`src/rtl/button_event_counter.sv`:
```
// button_event_counter
//   Debounced up/down event counter for raw board pushbuttons (KEY, active-low)
//   and slide switches (SW, active-high). Each input has a two-flop
//   synchroniser and a stability counter. A debounced press gives a one-cycle
//   evt pulse, and that pulse steps the matching counter.
//   Optional feature macro: BUTTON_EVENT_COUNTER_REPEAT_EN adds auto-repeat
//   hold timers on the two KEY channels.
module button_event_counter #(
    parameter int CNT_W      = 7,
    parameter int DEB_CNT    = 50000,
    parameter int DEB_W      = 16,
    parameter int SAT        = 0,
    parameter int REP_DELAY  = 25000000,
    parameter int REP_PERIOD = 5000000
) (
    input  logic             clk,
    input  logic             rst,
    input  logic [1:0]       KEY,
    input  logic [1:0]       SW,
    output logic [CNT_W-1:0] count_KEY,
    output logic [CNT_W-1:0] count_SW,
    output logic [3:0]       evt,
    output logic [3:0]       db_state
);

    localparam logic [DEB_W-1:0] DEB_LAST = DEB_W'(DEB_CNT - 1);
    localparam logic [DEB_W-1:0] DEB_ONE  = DEB_W'(1);
    localparam logic [CNT_W-1:0] CNT_ONE  = CNT_W'(1);

    // Reject parameter sets the debounce and repeat logic cannot honour
    generate
        if (DEB_CNT < 2 || DEB_CNT > (2 ** DEB_W) - 1 || REP_PERIOD < 1 || REP_DELAY < REP_PERIOD) begin : g_bad_params
            $error("button_event_counter: illegal DEB_CNT/DEB_W/REP_DELAY/REP_PERIOD combination");
        end
    endgenerate

    logic [1:0]       key_s1, key_s2;
    logic [1:0]       sw_s1, sw_s2;
    logic [3:0]       act;
    logic [DEB_W-1:0] deb_cnt [4];
    logic [3:0]       db_prev;
    logic [3:0]       rise;
    logic [3:0]       rep;
    logic [3:0]       trig;

    // Synchronised levels in "1 = active" form, ordered {SW1, SW0, KEY1, KEY0}
    assign act = {sw_s2, ~key_s2};

    // Two-flop synchronisers; reset loads the inactive level of each input
    always_ff @(posedge clk) begin
        // NOTE: every state register uses <= so that all flops sample the same pre-edge values.
        if (!rst) begin
            key_s1 <= 2'b11;
            key_s2 <= 2'b11;
            sw_s1  <= 2'b00;
            sw_s2  <= 2'b00;
        end else begin
            key_s1 <= KEY;
            key_s2 <= key_s1;
            sw_s1  <= SW;
            sw_s2  <= sw_s1;
        end
    end

    // Debounce: count cycles of disagreement and accept the new level after DEB_CNT cycles
    always_ff @(posedge clk) begin
        if (!rst) begin
            // NOTE: this small counter array is cleared explicitly because partial counts must not survive a reset.
            for (int i = 0; i < 4; i++) deb_cnt[i] <= '0;
            db_state <= '0;
        end else begin
            for (int i = 0; i < 4; i++) begin
                if (act[i] != db_state[i]) begin
                    if (deb_cnt[i] == DEB_LAST) begin
                        db_state[i] <= act[i];
                        deb_cnt[i]  <= '0;
                    end else begin
                        deb_cnt[i] <= deb_cnt[i] + DEB_ONE;
                    end
                end else begin
                    deb_cnt[i] <= '0;
                end
            end
        end
    end

`ifdef BUTTON_EVENT_COUNTER_REPEAT_EN
    localparam int REP_W = $clog2(REP_DELAY + 1);
    localparam logic [REP_W-1:0] REP_FIRE   = REP_W'(REP_DELAY);
    localparam logic [REP_W-1:0] REP_RELOAD = REP_W'(REP_DELAY - REP_PERIOD + 1);
    localparam logic [REP_W-1:0] REP_ONE    = REP_W'(1);

    logic [REP_W-1:0] hold_t [2];

    // KEY hold timers: fire at REP_DELAY, then rewind so they fire again every REP_PERIOD
    always_ff @(posedge clk) begin
        if (!rst) begin
            for (int k = 0; k < 2; k++) hold_t[k] <= '0;
        end else begin
            for (int k = 0; k < 2; k++) begin
                if (!db_state[k])
                    hold_t[k] <= '0;
                else if (hold_t[k] == REP_FIRE)
                    hold_t[k] <= REP_RELOAD;
                else
                    hold_t[k] <= hold_t[k] + REP_ONE;
            end
        end
    end

    assign rep = {2'b00,
                  db_state[1] & (hold_t[1] == REP_FIRE),
                  db_state[0] & (hold_t[0] == REP_FIRE)};
`else
    assign rep = 4'b0000;
`endif

    assign rise = db_state & ~db_prev;
    assign trig = rise | rep;

    // One up/down step; simultaneous inc and dec cancel out
    function automatic logic [CNT_W-1:0] step(input logic [CNT_W-1:0] cur,
                                              input logic inc, input logic dec);
        logic [CNT_W-1:0] nxt;
        // NOTE: defaulting nxt first keeps every path assigned, so no latch-like hold is implied.
        nxt = cur;
        if (inc && !dec) begin
            if (!(SAT != 0 && cur == '1)) nxt = cur + CNT_ONE;
        end else if (dec && !inc) begin
            if (!(SAT != 0 && cur == '0)) nxt = cur - CNT_ONE;
        end
        return nxt;
    endfunction

    // Event pulses and both counters update on the same edge
    always_ff @(posedge clk) begin
        if (!rst) begin
            db_prev   <= '0;
            evt       <= '0;
            count_KEY <= '0;
            count_SW  <= '0;
        end else begin
            db_prev   <= db_state;
            evt       <= trig;
            count_KEY <= step(count_KEY, trig[0], trig[1]);
            count_SW  <= step(count_SW, trig[2], trig[3]);
        end
    end

endmodule
```
`config.mk`:
```
export PLATFORM = ihp-sg13g2
export DESIGN_NAME = button_event_counter
export DESIGN_NICKNAME = d
export VERILOG_FILES = /design/src/rtl/button_event_counter.sv
export SDC_FILE = /design/constraint.sdc
export NUM_CORES = 1
export LEC_CHECK = 0
export BUFFER_PORTS_ARGS = -buffer_cell sg13g2_buf_2
export CORE_UTILIZATION = 60
export CTS_CLUSTER_SIZE = 5
export DETAILED_ROUTE_END_ITERATION = 10
export PLACE_DENSITY = 0.81
export SYNTH_ARGS = -nofsm -noshare
export SYNTH_HDL_FRONTEND = slang
export SYNTH_SLANG_ARGS = --single-unit
```
`constraint.sdc`:
```
create_clock -name clk -period 3.1 [get_ports clk]
set_input_delay 0 -clock clk [delete_from_list [all_inputs] [get_ports clk]]
set_output_delay 0 -clock clk [all_outputs]
set_load 0.05 [all_outputs]
```
`ihp-sg13g2_excerpts/config.mk`:
```
# From ihp-sg13g2/config.mk (excerpt)
# A value set with ?= is a default, which the design's own settings replace.
export DONT_USE_CELLS += \
sg13g2_lgcp_1 \
sg13g2_sighold \
sg13g2_slgcp_1 \
sg13g2_dfrbp_2
export IO_PLACER_V ?= Metal2
export IO_PLACER_H ?= Metal3
export CORE_MARGIN ?= 17.5
export PLACE_DENSITY ?= 0.65
export MIN_ROUTING_LAYER    ?= Metal2
export MAX_ROUTING_LAYER    ?= Metal5
```
`ihp-sg13g2_excerpts/tech.lef`:
```
# From ihp-sg13g2/lef/sg13g2_tech.lef (excerpt)
LAYER Metal2
  TYPE ROUTING ;
  DIRECTION VERTICAL ;
  PITCH 0.48 ;
  WIDTH 0.20 ;
END Metal2
LAYER Metal3
  TYPE ROUTING ;
  DIRECTION HORIZONTAL ;
  PITCH 0.42 ;
  WIDTH 0.20 ;
END Metal3
LAYER Metal4
  TYPE ROUTING ;
  DIRECTION VERTICAL ;
  PITCH 0.48 ;
  WIDTH 0.20 ;
END Metal4
LAYER Metal5
  TYPE ROUTING ;
  DIRECTION HORIZONTAL ;
  PITCH 0.42 ;
  WIDTH 0.20 ;
END Metal5
# From ihp-sg13g2/lef/sg13g2_stdcell.lef (excerpt)
SITE CoreSite
  CLASS CORE ;
  SIZE 0.48 BY 3.78 ;
END CoreSite
```
`ihp-sg13g2_excerpts/setRC.tcl`:
```
# From ihp-sg13g2/setRC.tcl (excerpt)
# Resistance in kohm and capacitance in pF, per um of wire. Final timing uses extracted values instead.
set_layer_rc -layer Metal2 -resistance 2.53519E-03 -capacitance 1.69121E-04
set_layer_rc -layer Metal3 -resistance 1.54329E-03 -capacitance 1.82832E-04
set_layer_rc -layer Metal4 -resistance 6.31424E-04 -capacitance 1.66454E-04
set_layer_rc -layer Metal5 -resistance 6.84051E-04 -capacitance 8.57431E-05
set_wire_rc -signal -resistance 2.07259E-03 -capacitance 1.73072E-04
set_wire_rc -clock -resistance 2.48603E-03 -capacitance 1.44812E-04
```
`ihp-sg13g2_excerpts/cells.lib`:
```
/* An excerpt, not the whole library; the values are those that the flow read. It holds, for a
   selection of cell families, the type with the most instances after synthesis of run 1. Some cells
   of the worst setup path after synthesis of run 1 are included. Delay tables are given for some
   arcs of that path, cut to the rows and columns near its slews and loads. Further tables are
   examples, with their first few index points only. Everything else is left out. */
/* ihp-sg13g2/lib/sg13g2_stdcell_typ_1p20V_25C.lib */
library (sg13g2_stdcell_typ_1p20V_25C) {
  delay_model : table_lookup;
  capacitive_load_unit (1,pf);
  leakage_power_unit : "1pW";
  time_unit : "1ns";
  voltage_unit : "1V";
  nom_temperature : 25;
  nom_voltage : 1.2;
  operating_conditions (sg13g2_stdcell_typ_1p20V_25C) {
    process : 1;
    temperature : 25;
    voltage : 1.2;
  }
  power_lut_template (POWER_7x7ds1) {
    variable_1 : input_transition_time;
    variable_2 : total_output_net_capacitance;
  }
  lu_table_template (TIMING_DELAY_7x7ds1) {
    variable_1 : input_net_transition;
    variable_2 : total_output_net_capacitance;
  }
  power_lut_template (passive_POWER_7x1ds1) {
    variable_1 : input_transition_time;
  }
  cell (sg13g2_buf_1) {
    area : 7.2576;
    pin (X) {
      direction : "output";
      function : "A";
      timing () {
        related_pin : "A";
        timing_sense : positive_unate;
        timing_type : combinational;
        cell_fall (TIMING_DELAY_7x7ds1) {
          index_1 ("0.0186, 0.0966");
          index_2 ("0.001, 0.0234");
          values ( \
            "0.0526983, 0.107891", \
            "0.0854813, 0.142136" \
          );
        }
      }
    }
    pin (A) {
      direction : "input";
      capacitance : 0.00226339;
    }
  }
  cell (sg13g2_dfrbpq_1) {
    area : 48.9888;
    cell_leakage_power : 510.516;
    pin (Q) {
      direction : "output";
      function : "IQ";
      timing () {
        related_pin : "CLK";
        timing_sense : non_unate;
        timing_type : rising_edge;
        cell_rise (TIMING_DELAY_7x7ds1) {
          index_1 ("0.0186, 0.0966");
          index_2 ("0.0648, 0.108");
          values ( \
            "0.336742, 0.456284", \
            "0.374646, 0.494267" \
          );
        }
      }
    }
    pin (CLK) {
      direction : "input";
      capacitance : 0.00276968;
      internal_power () {
        rise_power (passive_POWER_7x1ds1) {
          index_1 ("0.0186, 0.0966");
          values ( \
            "0.0110468, 0.0106605" \
          );
        }
      }
    }
    pin (D) {
      direction : "input";
      capacitance : 0.00141962;
    }
    pin (RESET_B) {
      direction : "input";
      capacitance : 0.00508666;
    }
    ff (IQ,IQN) {
      clear : "RESET_B'";
      clocked_on : "CLK";
      next_state : "D";
    }
  }
  cell (sg13g2_mux2_1) {
    area : 18.144;
    pin (X) {
      direction : "output";
      function : "(!S*A0)+(S*A1)";
      timing () {
        related_pin : "A1";
        timing_sense : positive_unate;
        timing_type : combinational;
        cell_fall (TIMING_DELAY_7x7ds1) {
          index_1 ("0.0186, 0.0966");
          index_2 ("0.001, 0.0234");
          values ( \
            "0.0969935, 0.171768", \
            "0.128675, 0.204437" \
          );
        }
      }
    }
    pin (A0) {
      direction : "input";
      capacitance : 0.00278055;
    }
    pin (A1) {
      direction : "input";
      capacitance : 0.00288461;
    }
    pin (S) {
      direction : "input";
      capacitance : 0.00505031;
    }
  }
  cell (sg13g2_nand2b_1) {
    area : 9.072;
    pin (Y) {
      direction : "output";
      function : "!(!A_N*B)";
      timing () {
        related_pin : "B";
        timing_sense : negative_unate;
        timing_type : combinational;
        cell_fall (TIMING_DELAY_7x7ds1) {
          index_1 ("0.174, 0.3294");
          index_2 ("0.001, 0.0234");
          values ( \
            "0.0754259, 0.198831", \
            "0.0940075, 0.24977" \
          );
        }
      }
    }
    pin (A_N) {
      direction : "input";
      capacitance : 0.00224218;
    }
    pin (B) {
      direction : "input";
      capacitance : 0.00302537;
    }
  }
  cell (sg13g2_nand3_1) {
    area : 9.072;
    cell_leakage_power : 87.1848;
    pin (Y) {
      direction : "output";
      function : "!(A*B*C)";
    }
    pin (A) {
      direction : "input";
      capacitance : 0.00287977;
    }
    pin (B) {
      direction : "input";
      capacitance : 0.00300949;
    }
    pin (C) {
      direction : "input";
      capacitance : 0.00297917;
    }
  }
  cell (sg13g2_nor2_1) {
    area : 7.2576;
    cell_leakage_power : 82.9235;
    pin (Y) {
      direction : "output";
      function : "!(A+B)";
    }
    pin (A) {
      direction : "input";
      capacitance : 0.00304068;
    }
    pin (B) {
      direction : "input";
      capacitance : 0.00291906;
    }
  }
  cell (sg13g2_or4_1) {
    area : 14.5152;
    pin (X) {
      direction : "output";
      function : "(A+B+C+D)";
      timing () {
        related_pin : "C";
        timing_sense : positive_unate;
        timing_type : combinational;
        cell_fall (TIMING_DELAY_7x7ds1) {
          index_1 ("0.0186, 0.0966, 0.174");
          index_2 ("0.001, 0.0234");
          values ( \
            "0.166238, 0.252877", \
            "0.191865, 0.279143", \
            "0.213231, 0.301363" \
          );
        }
      }
    }
    pin (A) {
      direction : "input";
      capacitance : 0.00258785;
    }
    pin (B) {
      direction : "input";
      capacitance : 0.00249715;
    }
    pin (C) {
      direction : "input";
      capacitance : 0.00246439;
    }
    pin (D) {
      direction : "input";
      capacitance : 0.00238229;
    }
  }
  cell (sg13g2_xnor2_1) {
    area : 14.5152;
    cell_leakage_power : 194.767;
    pin (Y) {
      direction : "output";
      function : "!(A^B)";
      internal_power () {
        related_pin : "B";
        rise_power (POWER_7x7ds1) {
          index_1 ("0.0186, 0.0966, 0.174");
          index_2 ("0.001, 0.0234, 0.039");
          values ( \
            "0.00795466, 0.0079216, 0.00774113", \
            "0.00761747, 0.00777512, 0.00773681", \
            "0.00762305, 0.00778906, 0.00773407" \
          );
        }
      }
    }
    pin (A) {
      direction : "input";
      capacitance : 0.00562179;
    }
    pin (B) {
      direction : "input";
      capacitance : 0.00508831;
    }
  }
}
```
* Use of the excerpt's cells after synthesis of run 1
** Instances and area
- dfrbpq_1 :: number 98, total area 4800.9 um^2
- nor2_1 :: number 84, total area 609.6 um^2
- xnor2_1 :: number 46, total area 667.7 um^2
- nand3_1 :: number 30, total area 272.2 um^2
- nand2b_1 :: number 12, total area 108.9 um^2
- mux2_1 :: number 10, total area 181.4 um^2
- buf_1 :: number 5, total area 36.3 um^2
- or4_1 :: number 3, total area 43.5 um^2
- other types (26) :: number 229, total area 2378.6 um^2
- total :: number 517, total area 9099.2 um^2

* Slew, load and delay along the worst setup path after synthesis of run 1
OpenSTA, ideal clock, no wires.
** Launch
- Path kind :: register to register
- Clock arrival at the launching flip-flop :: 0.0000 ns
** Arc by arc
- dfrbpq_1 :: arc CLK->Q, edge in and out rise->rise, input slew 0.0000 ns, fanout 6, load capacitance 0.0666 pF, cell delay 0.3326 ns
- nand2b_1 :: arc B->Y, edge in and out rise->fall, input slew 0.2762 ns, fanout 1, load capacitance 0.0022 pF, cell delay 0.0956 ns
- buf_1 :: arc A->X, edge in and out fall->fall, input slew 0.0579 ns, fanout 7, load capacitance 0.0221 pF, cell delay 0.1218 ns
- or4_1 :: arc C->X, edge in and out fall->fall, input slew 0.0762 ns, fanout 3, load capacitance 0.0083 pF, cell delay 0.2136 ns
- mux2_1 :: arc A1->X, edge in and out fall->fall, input slew 0.0604 ns, fanout 1, load capacitance 0.0050 pF, cell delay 0.1274 ns
- mux2_1 :: arc S->X, edge in and out fall->rise, input slew 0.0448 ns, fanout 1, load capacitance 0.0014 pF, cell delay 0.1280 ns
** End of the path
- Data arrival time :: 1.0191 ns
- Required time :: 2.9822 ns
- Path slack :: 1.9631 ns

==> results.txt, run 1 <==
The flow ran to the end, but the final reports show violations. The final reports fail on fanout limit. The worst max-slew margin expressed relative to the limit came out at 82.5%.

dfrbpq_1 takes more of the synthesized area than any other cell. The gate count of the mapped netlist is around 520. The number of iterations in the first detailed-routing pass came out at 5. STA puts the critical path data arrival time at 1.53 ns.

The flip-flop and latch count after synthesis is 98. The floorplan step defined a die boundary enclosing 25000 um2. Setup repair after global routing left no endpoint under its margin.

In this run the deepest clock path goes through 2 buffers. In this run the most used layer during global routing was Metal2. From bottom edge to top edge, the die measures 158 um.

The wire-length estimate of the detail-placed layout is 9.71 mm. Port buffering added 27 buffers. The complex-gate fraction of the synthesized area is between 4 and 5%. Hold timing on the final database bottoms out at a slack of 0.233 ns.

The post-synthesis simple-gate area fraction is 26.8%. The TritonCTS buffer count came out at 17. Clock tree synthesis found a total of 98 sinks.

In the post-synthesis netlist, the biggest area contributors are dfrbpq_1 (53%), xnor2_1 (7.3%), nor2_1 (6.7%). After layout, the worst path uses 42.4% of the clock period. The buffers inserted during post-CTS setup optimization is 0. The xor and xnor fraction of the mapped netlist area came out at a little under a tenth.

The number of levels in the clock H-tree came out at 4. The clock-pin slew of the registers on the worst-case setup and hold paths is roughly 0.04 ns. After detailed routing, the average wire length per cell comes to 19.3 um. The number of standard-cell rows in the floorplan is 32. The combined area of all synthesized cells came out at 9100 um2. Entering global routing, the biggest net connects 17 pins. The global-route wire length before repair came out at 22.0 mm.

The global placement routability congestion came out at 0.474. The kind of capture point of the worst setup path is a register. The transition time of the tightest slew-check pin came out at ~0.44 ns. The I/O pin count came out at 28. The average footprint of a synthesized cell came out at 17.6 um2. By count the netlist is led by dfrbpq_1 (98), nor2_1 (84), xnor2_1 (46), nand3_1 (30), nand2_1 (27). Of the synthesized area, sequential elements account for about 53%. The number of nets in the finished design is 666. The Metal4 capacity usage during global routing is 0%.

The area overhead of the layout relative to synthesis came out at 15.1%. 0 antenna diodes ended up in the layout. Once detail routing completed, the nets flagged for antenna violations numbered 0.

The kind of launch point of the worst setup path is a register. Clock tree synthesis selected as its root buffer the cell buf_4. The detailed router's first-iteration violation count came out at between 150 and 200. The starting utilization of the core area came out at 61.2%. The initial antenna violation count is 0. The total congestion overflow is 0. The number of tap instances is 0. In the post-synthesis netlist, the cell with the most instances is dfrbpq_1. The die is 158 um wide. The type of the tightest min-delay check is in -> reg. The layout cell share with drive strength beyond 1 is 8.04%. The number of vias per cell came out at 5.39.

The classification of the worst setup path is reg -> reg. Wires add up to 13.0 mm. The slowest library cell on the worst path is nor4_2. The worst stage delay on the critical path came out at 0.30 ns. The share of the synthesized area in the top cell type is between 50% and 60%. After synthesis, the largest family of logic cells by area is simple AND/OR/NAND/NOR gates. The tool flagged a number of max-cap violations equal to 0. The DRC violation count after routing came out at 0. The number of buffer and inverter stages on the critical path is 1.

The final count of hold timing violations is 0. The placeable core region came out at 14900 um2. Power spread over the standard cell area amounts to 236 nW/um2. The via count of the first global-routing pass is 3694.

The final cell area excluding filler cells is 10500 um2. The max-fanout violation count is 1. The via count of the routed design is 3619. For this run, the number of Yosys warnings is 1. The data required time of the worst path came out at between 3 and 4 ns. The post-route clock skew is 0.00536 ns. In the global route stage, Metal2 resource usage came out at 20.7%.

The cell family with the largest share of critical-path delay is simple AND/OR/NAND/NOR gates. The count of final max-slew check failures is 0. Setup violations remaining at the end of the flow were counted as 0.

The peak supply drop came out at approximately 5.6 mV. The critical path goes through nand4_1 -> buf_1 -> nor4_2 -> nand3_1 -> a21oi_1. TritonCTS built the clock tree. The Metal3 track demand over resource came out at about 11%. The count of unique library cells instantiated by Yosys came out at 34. In this run the worst path has a maximum fanout of 8.

The sum of negative setup slack is 0 ns. The maximum clock frequency came out at 760 MHz. The clock network latency to the later pin of the worst-skew pair is between 0.3 and 0.4 ns. The static leakage came out at around 320 nW. The total routing usage reported by global routing came out at 7.58%. The instance area at placement came out at 9860 um2. The leading register cell type out of synthesis is dfrbpq_1.

The post-route minimum period is around 1.3 ns. Measured against the total synthesized area, the mux share comes to 1.99%.
==> power breakdown <==
| group | total [mW] | internal [mW] | switching, mW |
|---|---|---|---|
| logic | 0.0398 | 0.0133 | 0.0265 |
| clock network | 0.718 | 0.403 | 0.314 |
| registers | 1.71 | 1.71 | 0.00253 |
==> cells by family (layout without fill, tap and decap cells) <==
group,Yosys count,in the layout
AO/OA/AOI/OAI,37,37
XOR/XNOR,60,60
buffers and inverters,47,105
flip-flops,98,98
multiplexers,10,10
other,1,98
AND/OR/NAND/NOR,264,264
==> repair_timing <==
action,CTS,global route
hold buffers,9,0
endpoints found under the hold margin,13,0
resized for setup,0,0
==> state kept, by name, indices dropped and copies added (netlist names) <==
name	cells
count_SW	7
db_state	4
count_KEY	7
key_s2	2
db_prev	4
evt	4
key_s1	2
sw_s1	2
deb_cnt	64
sw_s2	2
==> placed cells by master (no fill, tap or decap), types with 14 or more instances in the layout <==
master and instances:
buf_2 27, nor4_1 15, xnor2_1 46, tiehi 98
xor2_1 14, nand2_1 27, nor3_1 15, nand4_1 18
and2_1 25, nor2_1 84, buf_8 16, nand3_1 30
inv_1 40, a21oi_1 18, dfrbpq_1 98
==> worst register-to-register path, delay by kind of cell, from the launching register on <==
family,cells,stage delay [ns]
AO/OA/AOI/OAI,1,0.09
buffers and inverters,1,0.19
flip-flops,1,0.22
AND/OR/NAND/NOR,3,0.68
==> layer usage <==
| metal | wire, um | share of wire [%] |
|---|---|---|
| Metal2 | 7650 | 59 |
| Metal3 | 5050 | 39 |
| Metal4 | 254 | 2.0 |
| Metal5 | 0 | 0 |
==> metrics by stage <==
stage	total power [mW]	std cells	util (%)	setup slack, ns
after floorplan	1.76	614	-	1.96
after global placement	1.76	632	66.3	1.88
after detailed placement	1.76	632	66.3	1.81
after CTS	2.49	672	70.5	1.78
after global routing	2.55	672	70.5	1.66
final	2.47	672	70.5	1.78
==> final cells by class <==
type / instances / area (um2)
multi-input cells: 371 / 3870
fillers: 708 / 4390
tie cells: 98 / 711
clock buffers: 17 / 392
inverters: 26 / 142
flip-flops and latches: 98 / 4800
clock inverters: 14 / 76.2
repair buffers: 48 / 479
==> path summary, 6_finish.rpt <==
path	start	end	slack (ns)	cells past startpoint
max	deb_cnt[1][2]	deb_cnt[1][15]	1.78	5
min	rst	sw_s2[0]	0.23	3
max reg2reg	deb_cnt[1][2]	deb_cnt[1][15]	1.78	5
min reg2reg	key_s1[1]	key_s2[1]	0.27	1
No activity file was read; power rests on OpenSTA's default activity.
==> run 2: changes to the inputs <==
==> constraint.sdc (replaced) <==
create_clock -name clk -period 1.23 [get_ports clk]
set_input_delay 0 -clock clk [delete_from_list [all_inputs] [get_ports clk]]
set_output_delay 0 -clock clk [all_outputs]
set_load 0.05 [all_outputs]
==> results.txt, run 2 (synthesized netlist as in run 1, its figures left out) <==
The TritonCTS buffer count came out at 17 (unchanged). The number of standard cells in the final layout excluding fillers came out at 687 (+2.2%). The starting utilization of the core area came to 61.2% (unchanged). The worst stage delay on the critical path came out at 0.23 ns (-0.07 ns). The final hold slack is 0.221 ns (-0.0115 ns). The maximum fanout along the worst path is 5 (-3). The post-route minimum period came out at 1.15 ns (-0.167 ns). The number of levels in the clock H-tree came out at 4 (unchanged). The total instance count after detailed placement came out at 645 (+2.1%).

The clock network latency to the later pin of the worst-skew pair is 0.33 ns (about the same). The total routing usage reported by global routing came out at 7.48% (-0.097 points). The clock tree from TritonCTS is done. The number of flip-flops in the largest register is 64 (unchanged). The number of cells traversed by the worst hold path came out at 3 (unchanged). The combined area of the multi-input logic cells is 3900 um2 (+0.56%). The kind of capture point of the worst setup path is a register. The static leakage came to 311 nW (-1.4%). The cell-internal power came out at 5.36 mW (+150%). The placeable core region came out at 14900 um2 (unchanged). The total net switching power came out at 0.858 mW (+150%). The total wirelength of the detailed-routed design is 12.9 mm (-0.49%). The final antenna-violating net count came out at 0 (unchanged). The sum of negative setup slack is 0 ns (unchanged). The total congestion overflow was 0 (unchanged). The detailed router's first-iteration violation count came out at 198 (+7.6%). The maximum number of pins on one net before global-route repair is 17 (unchanged). The largest registers in the layout are deb_cnt: 64 flops, count_KEY: 7 flops, count_SW: 7 flops. The total power divided by cell area is 585 nW/um2 (+150%). The number of sinks driven by the clock tree is 98 (unchanged).

The total Metal4 wirelength after detailed routing came out at 510 um (+100%). The number of max-cap violations was 0 (unchanged). The register cell area after layout is 4800 um2 (about the same). The count of antenna diodes in the layout is 0 (unchanged). The final count of hold timing violations is 0 (unchanged). The part of the total power dissipated in the clock network came out at 28.9% (-0.2 points). The layout cell share with drive strength beyond 1 is 9.02% (+0.99 points).

The post-route clock skew was 0.00334 ns (-0.00202 ns). The count of final max-slew check failures came out at 0 (unchanged). Among all stages on the critical path, the largest delay is contributed by dfrbpq_1. The area overhead of the layout relative to synthesis is 16.9%. The clock-pin slew of the registers on the worst-case setup and hold paths came to 0.04 ns (about the same).

Traced cell by cell, the critical path runs through nand4_1 -> buf_1 -> nor4_2 -> a21o_1 -> buf_1 -> a21oi_1. STA classifies the critical path startpoint as a register. The instance area at placement is 9990 um2 (+1.3%). The quantity of I/O buffers inserted on ports is 27 (unchanged). The global placement routability congestion is 0.478 (+0.86%). The number of tap instances is 0 (unchanged).

The part of the power in registers came out at 69.4% (about the same). The DRC violation count after routing is 0 (unchanged). The number of fill cells in the layout is 695 (-1.8%). The sum of net half-perimeters after detailed placement is 9.79 mm (+0.81%). The part of the total power dissipated in combinational logic is 1.7% (about the same).

The via count of the first global-routing pass was 3728 (+0.92%). The number of vias per cell is 5.51 (+2.3%). The via count of the routed design came out at 3786 (+4.6%).

The library cells used most frequently in the layout, excluding fill and tap cells, are tiehi (98), dfrbpq_1 (97), nor2_1 (84). The die span in y is 158 um (unchanged). The wire length per cell came out at 18.8 um (-2.7%).

The peak supply drop came out at 9.80 mV (+75%). The reg-to-reg setup timing slack is 0.08 ns (-1.70 ns). The I/O pin count came out at 28 (unchanged). The global-route wire length before repair is 21.7 mm (-0.95%).

The total length of routed Metal3 wires came out at 5.02 mm (-0.63%). The number of standard-cell rows in the floorplan came to 32 (unchanged). The die area came out at 25000 um2 (unchanged). The number of nets in the finished design came to 681 (+2.3%).

The cell occurring most often along the worst timing path is buf_1. The die boundary width came out at 158 um (unchanged). The worst max-slew margin expressed relative to the limit is 88.4% (+5.9 points). The register with the most flip-flops in the final layout is deb_cnt.

The maximum clock frequency came to 870 MHz (+15%). The data required time of the worst path came out at 1.45 ns (-1.86 ns). Leaving out fill and tap cells, the most frequent cell in the layout is tiehi. The final cell area excluding filler cells came out at 10600 um2 (+1.5%). The final reports fail on fanout limit.

The number of endpoints failing setup at the final stage came out at 0 (unchanged). The routed length on Metal2 is 7.36 mm (-3.7%). The max-fanout violation count was 1 (unchanged). The critical path is of the reg -> reg type.

The number of iterations in the first detailed-routing pass came out at 4 (-1). The switching share of power is 13.8% (-0.11 points). The buffer levels on the longest clock path came to 2 (unchanged). The clock root buffer master is buf_4. The highest layer touched by signal routing is Metal4.

The initial antenna violation count was 0 (unchanged). The final cycle utilization of the critical path is 93.4% (+51 points). The type of the tightest min-delay check is in -> reg.

The transition time of the tightest slew-check pin came out at 0.291 ns (-0.147 ns). The overall power is 6.22 mW (+150%). The logic depth of the worst register-to-register path came to 6 (+1). The run finished, with violations left. Setup repair after global routing could not meet its margin everywhere.

The worst endpoint data arrival time came out at 1.36 ns (-0.17 ns).
==> run 2: cell types whose count changed in the layout (fill, tap and decap cells not counted) <==
cell | before | now
nor4_2 | 6 | 8
buf_2 | 27 | 30
buf_8 | 16 | 18
dfrbpq_1 | 98 | 97
buf_1 | 12 | 23
dfrbpq_2 | 0 | 1
dlygate4sd3_1 | 9 | 8
nor4_1 | 15 | 13
==> run 2: per-stage QoR <==
stage | util (%) | setup slack (ns)
after detailed placement | 67.2 | 0.0366
after CTS | 71.2 | 0.0211
after floorplan | - | 0.0931
final | 71.6 | 0.0811
after global routing | 71.6 | -0.00956
after global placement | 67.2 | 0.113
==> run 2: area by class of cell <==
type / count / share of cell area [%]
Sequential cell: 98 / 45.2
Multi-Input combinational cell: 371 / 36.6
Tie cell: 98 / 6.69
Timing Repair Buffer: 63 / 5.80
Clock buffer: 17 / 3.68
Inverter: 26 / 1.33
Clock inverter: 14 / 0.716
==> run 2: power groups by stage <==
stage / logic [mW] / clock network [mW] / registers [mW]
after floorplan: 0.0718 / 0 / 4.36
after global placement: 0.0829 / 0 / 4.36
after detailed placement: 0.0845 / 0 / 4.36
after CTS: 0.0998 / 1.85 / 4.31
after global routing: 0.123 / 1.97 / 4.31
final: 0.106 / 1.80 / 4.32
==> run 2: critical path, delay by kind of cell, from the launching register on <==
| family | cells | cell delay (ns) |
|---|---|---|
| simple gates | 2 | 0.34 |
| compound gates | 2 | 0.23 |
| buf+inv | 2 | 0.24 |
| flops | 1 | 0.23 |
==> run 2: routing by layer <==
metal | track usage (%) | vias to the layer above
Metal1 | - | 2050
Metal2 | 20.6 | 1645
Metal3 | 10.3 | 91
Metal4 | 0.202 | 0
Metal5 | 0 | -
==> run 2: path summary, 6_finish.rpt <==
| path | from | to |
|---|---|---|
| setup / recovery | deb_cnt[0][1] | deb_cnt[0][14] |
| hold / removal | KEY[0] | key_s1[0] |
| setup reg to reg | deb_cnt[0][1] | deb_cnt[0][14] |
| hold reg to reg | sw_s1[0] | sw_s2[0] |
==> run 2: repair_timing <==
| item | 4_1_cts | 5_1_grt |
|---|---|---|
| setup buffers | 0 | 3 |
| resized for setup | 0 | 4 |
| hold buffers | 8 | 0 |
| hold endpoints to repair | 9 | 0 |
| setup endpoints to repair | 0 | 22 |
==> run 3: changes to the inputs <==
--- a/config.mk
+++ b/config.mk
@@ -6,10 +6,9 @@
 export NUM_CORES = 1
 export LEC_CHECK = 0
 export BUFFER_PORTS_ARGS = -buffer_cell sg13g2_buf_2
-export CORE_UTILIZATION = 60
+export CORE_UTILIZATION = 45
 export CTS_CLUSTER_SIZE = 5
 export DETAILED_ROUTE_END_ITERATION = 10
-export PLACE_DENSITY = 0.81
 export SYNTH_ARGS = -nofsm -noshare
 export SYNTH_HDL_FRONTEND = slang
 export SYNTH_SLANG_ARGS = --single-unit
==> results.txt, run 3 (synthesized netlist as in run 1, its figures left out) <==
The routed length on Metal2 is 7.34 mm (-0.23%). The cell-internal power came out at 6.33 mW (+18%). The count of antenna diodes in the layout is 0 (unchanged). The sum of negative setup slack came out at 0 ns (unchanged). The DRC violation count after routing came out at 0 (unchanged).

The number of fill cells in the layout is 1100 (+58%). The peak supply drop is 7.78 mV (-21%). The worst setup path is launched from a register. The number of iterations in the first detailed-routing pass was 6 (+2). The worst-case setup slack after placement is 0.0528 ns (+0.0162 ns).

The max-fanout violation count is 1 (unchanged). The static leakage came out at 604 nW (+94%). The Metal4 capacity usage during global routing was 0% (-0.20 points). The count of final max-slew check failures is 0 (unchanged). The starting utilization of the core area came to 45.9% (-15 points). The quantity of I/O buffers inserted on ports came to 27 (unchanged). The post-route clock skew came out at 0.00504 ns (+0.00170 ns). The clock network latency to the later pin of the worst-skew pair is 0.30 ns (-0.03 ns). In the layout the commonest cells are dfrbpq_1 (98), tiehi (98), nor2_1 (84). The final antenna-violating net count came to 0 (unchanged). The area overhead of the layout relative to synthesis came out at 20.0%. The final cycle utilization of the critical path was 94.5% (+1.1 points). The total power divided by cell area is 675 nW/um2 (+15%). The number of standard-cell rows in the floorplan is 37 (+16%). The part of the power in registers was 58.6% (-11 points). The Metal3 track demand over resource is 8.43% (-1.9 points).

The total Metal4 wirelength after detailed routing is 237 um (-54%). The overall power came out at 7.37 mW (+19%). The worst endpoint data arrival time was 1.34 ns (-0.02 ns). The via count of the routed design is 3631 (-4.1%). The final core utilization came to 55.1% (-16 points).

The register cell area after layout came out at 4800 um2 (about the same). The die span in y came out at 177 um (+12%). The instance area at placement is 10000 um2 (about the same).

The number of max-cap violations is 0 (unchanged). The number of flip-flops in the largest register came out at 64 (unchanged). The number of levels in the clock H-tree came out at 4 (unchanged). The sum of net half-perimeters after detailed placement came out at 9.67 mm (-1.2%). The combined area of the multi-input logic cells is 3870 um2 (-0.56%).

The die boundary width came out at 177 um (+12%). The wire length per cell is 18.6 um (-0.63%). The part of the total power dissipated in combinational logic came out at 1.3% (-0.4 points). The layout cell share with drive strength beyond 1 is 8.91% (-0.12 points). The number of tap instances came to 0 (unchanged). The total routing usage reported by global routing is 5.97% (-1.5 points). The final cell area excluding filler cells came out at 10900 um2 (+2.6%). The number of standard cells in the final layout excluding fillers is 685 (-0.29%).

The critical path is of the reg -> reg type. The total congestion overflow came out at 0 (unchanged). The total instance count after detailed placement came to 648 (+0.47%). The global placement routability congestion is 0.479 (+0.21%). The worst max-slew margin expressed relative to the limit came out at 89.3% (+0.89 points). The total net switching power was 1.04 mW (+22%). In this run the worst hold path is classified as in -> reg. The total wirelength of the detailed-routed design was 12.8 mm (-0.92%).

The TritonCTS buffer count was 17 (unchanged). The part of the total power dissipated in the clock network is 40.0% (+11 points). The final worst-path setup slack came out at 0.0678 ns (-0.0133 ns). The clock-pin slew of the registers on the worst-case setup and hold paths came out at 0.03 ns (about the same). Setup repair after global routing left no endpoint under its margin. The initial antenna violation count is 0 (unchanged). The root buffer cell chosen for the clock tree is buf_8. The worst setup path is captured at a register. The global routing stage identified its most utilized layer as Metal2. The number of endpoints failing setup at the final stage is 0 (unchanged).

More flip-flops sit in one register than any other, and that register is deb_cnt. The switching share of power came out at 14.1% (+0.35 points). The data required time of the worst path came to 1.41 ns (-0.04 ns). The buffer levels on the longest clock path is 2 (unchanged). The final reports fail on fanout limit. The placeable core region is 19800 um2 (+33%). The maximum fanout along the worst path came to 6 (+1). The total length of routed Metal3 wires came out at 5.19 mm (+3.4%). The global-route wire length before repair was 21.7 mm (-0.43%). The I/O pin count is 28 (unchanged). The post-route minimum period is 1.16 ns (+0.0133 ns).

The final hold slack is 0.233 ns (+0.0117 ns). The final count of hold timing violations came out at 0 (unchanged). The number of vias per cell came out at 5.30 (-3.8%). The flow ran to the end, but the final reports show violations. The largest registers in the layout are deb_cnt: 64 flops, count_KEY: 7 flops, count_SW: 7 flops.

The detailed router's first-iteration violation count came out at 244 (+23%). The number of sinks driven by the clock tree is 98 (unchanged). The routing usage on Metal2 was 16.3% (-4.3 points). The transition time of the tightest slew-check pin came out at 0.269 ns (-0.0223 ns). The via count of the first global-routing pass was 3764 (+0.97%). TritonCTS built the clock tree.

The maximum clock frequency was 860 MHz (-1.1%). The maximum number of pins on one net before global-route repair came out at 17 (unchanged). The number of nets in the finished design is 679 (-0.29%). The die area came out at 31400 um2 (+26%).
run 3: final timing paths:
path	startpoint	to	slack, ns	depth (start not counted)
max	deb_cnt[0][0]	deb_cnt[0][15]	0.07	5
max reg2reg	deb_cnt[0][0]	deb_cnt[0][15]	0.07	5
min	SW[0]	sw_s1[0]	0.23	3
min reg2reg	sw_s1[1]	sw_s2[1]	0.27	1
run 3: power groups by stage:
| stage | Combinational (mW) | Clock [mW] | Sequential, mW |
|---|---|---|---|
| finish | 0.0975 | 2.95 | 4.32 |
| global route | 0.114 | 3.14 | 4.32 |
| CTS | 0.0942 | 3.02 | 4.32 |
| floorplan | 0.0718 | 0 | 4.36 |
| detailed placement | 0.0843 | 0 | 4.36 |
| global placement | 0.0837 | 0 | 4.36 |
run 3: per-layer routing:
metal   part of all wire (%)  vias up
Metal5                     0        -
Metal2                    57     1542
Metal1                     -     2043
Metal4                   1.9        0
Metal3                    41       46
run 3: layout make-up:
type,count,area share (%)
sequential,98,44.0
tie,98,6.51
clock inverter,14,0.698
clock buffer,17,6.86
timing repair buffer,61,5.17
inverter,26,1.30
multi-input combinational,371,35.5
run 3: critical path, stage by stage (launching register included):
cell      delay, ns
dfrbpq_1       0.24
nand4_1        0.18
buf_2          0.13
nor4_2         0.26
a21o_1         0.18
a21oi_1        0.05
run 3: what timing repair did:
item                                    4_1_cts  5_1_grt
setup buffers                                 0        1
endpoints found under the hold margin         6        0
gates resized for setup                       0        1
hold buffers                                  5        0
endpoints found under the setup margin        0        5
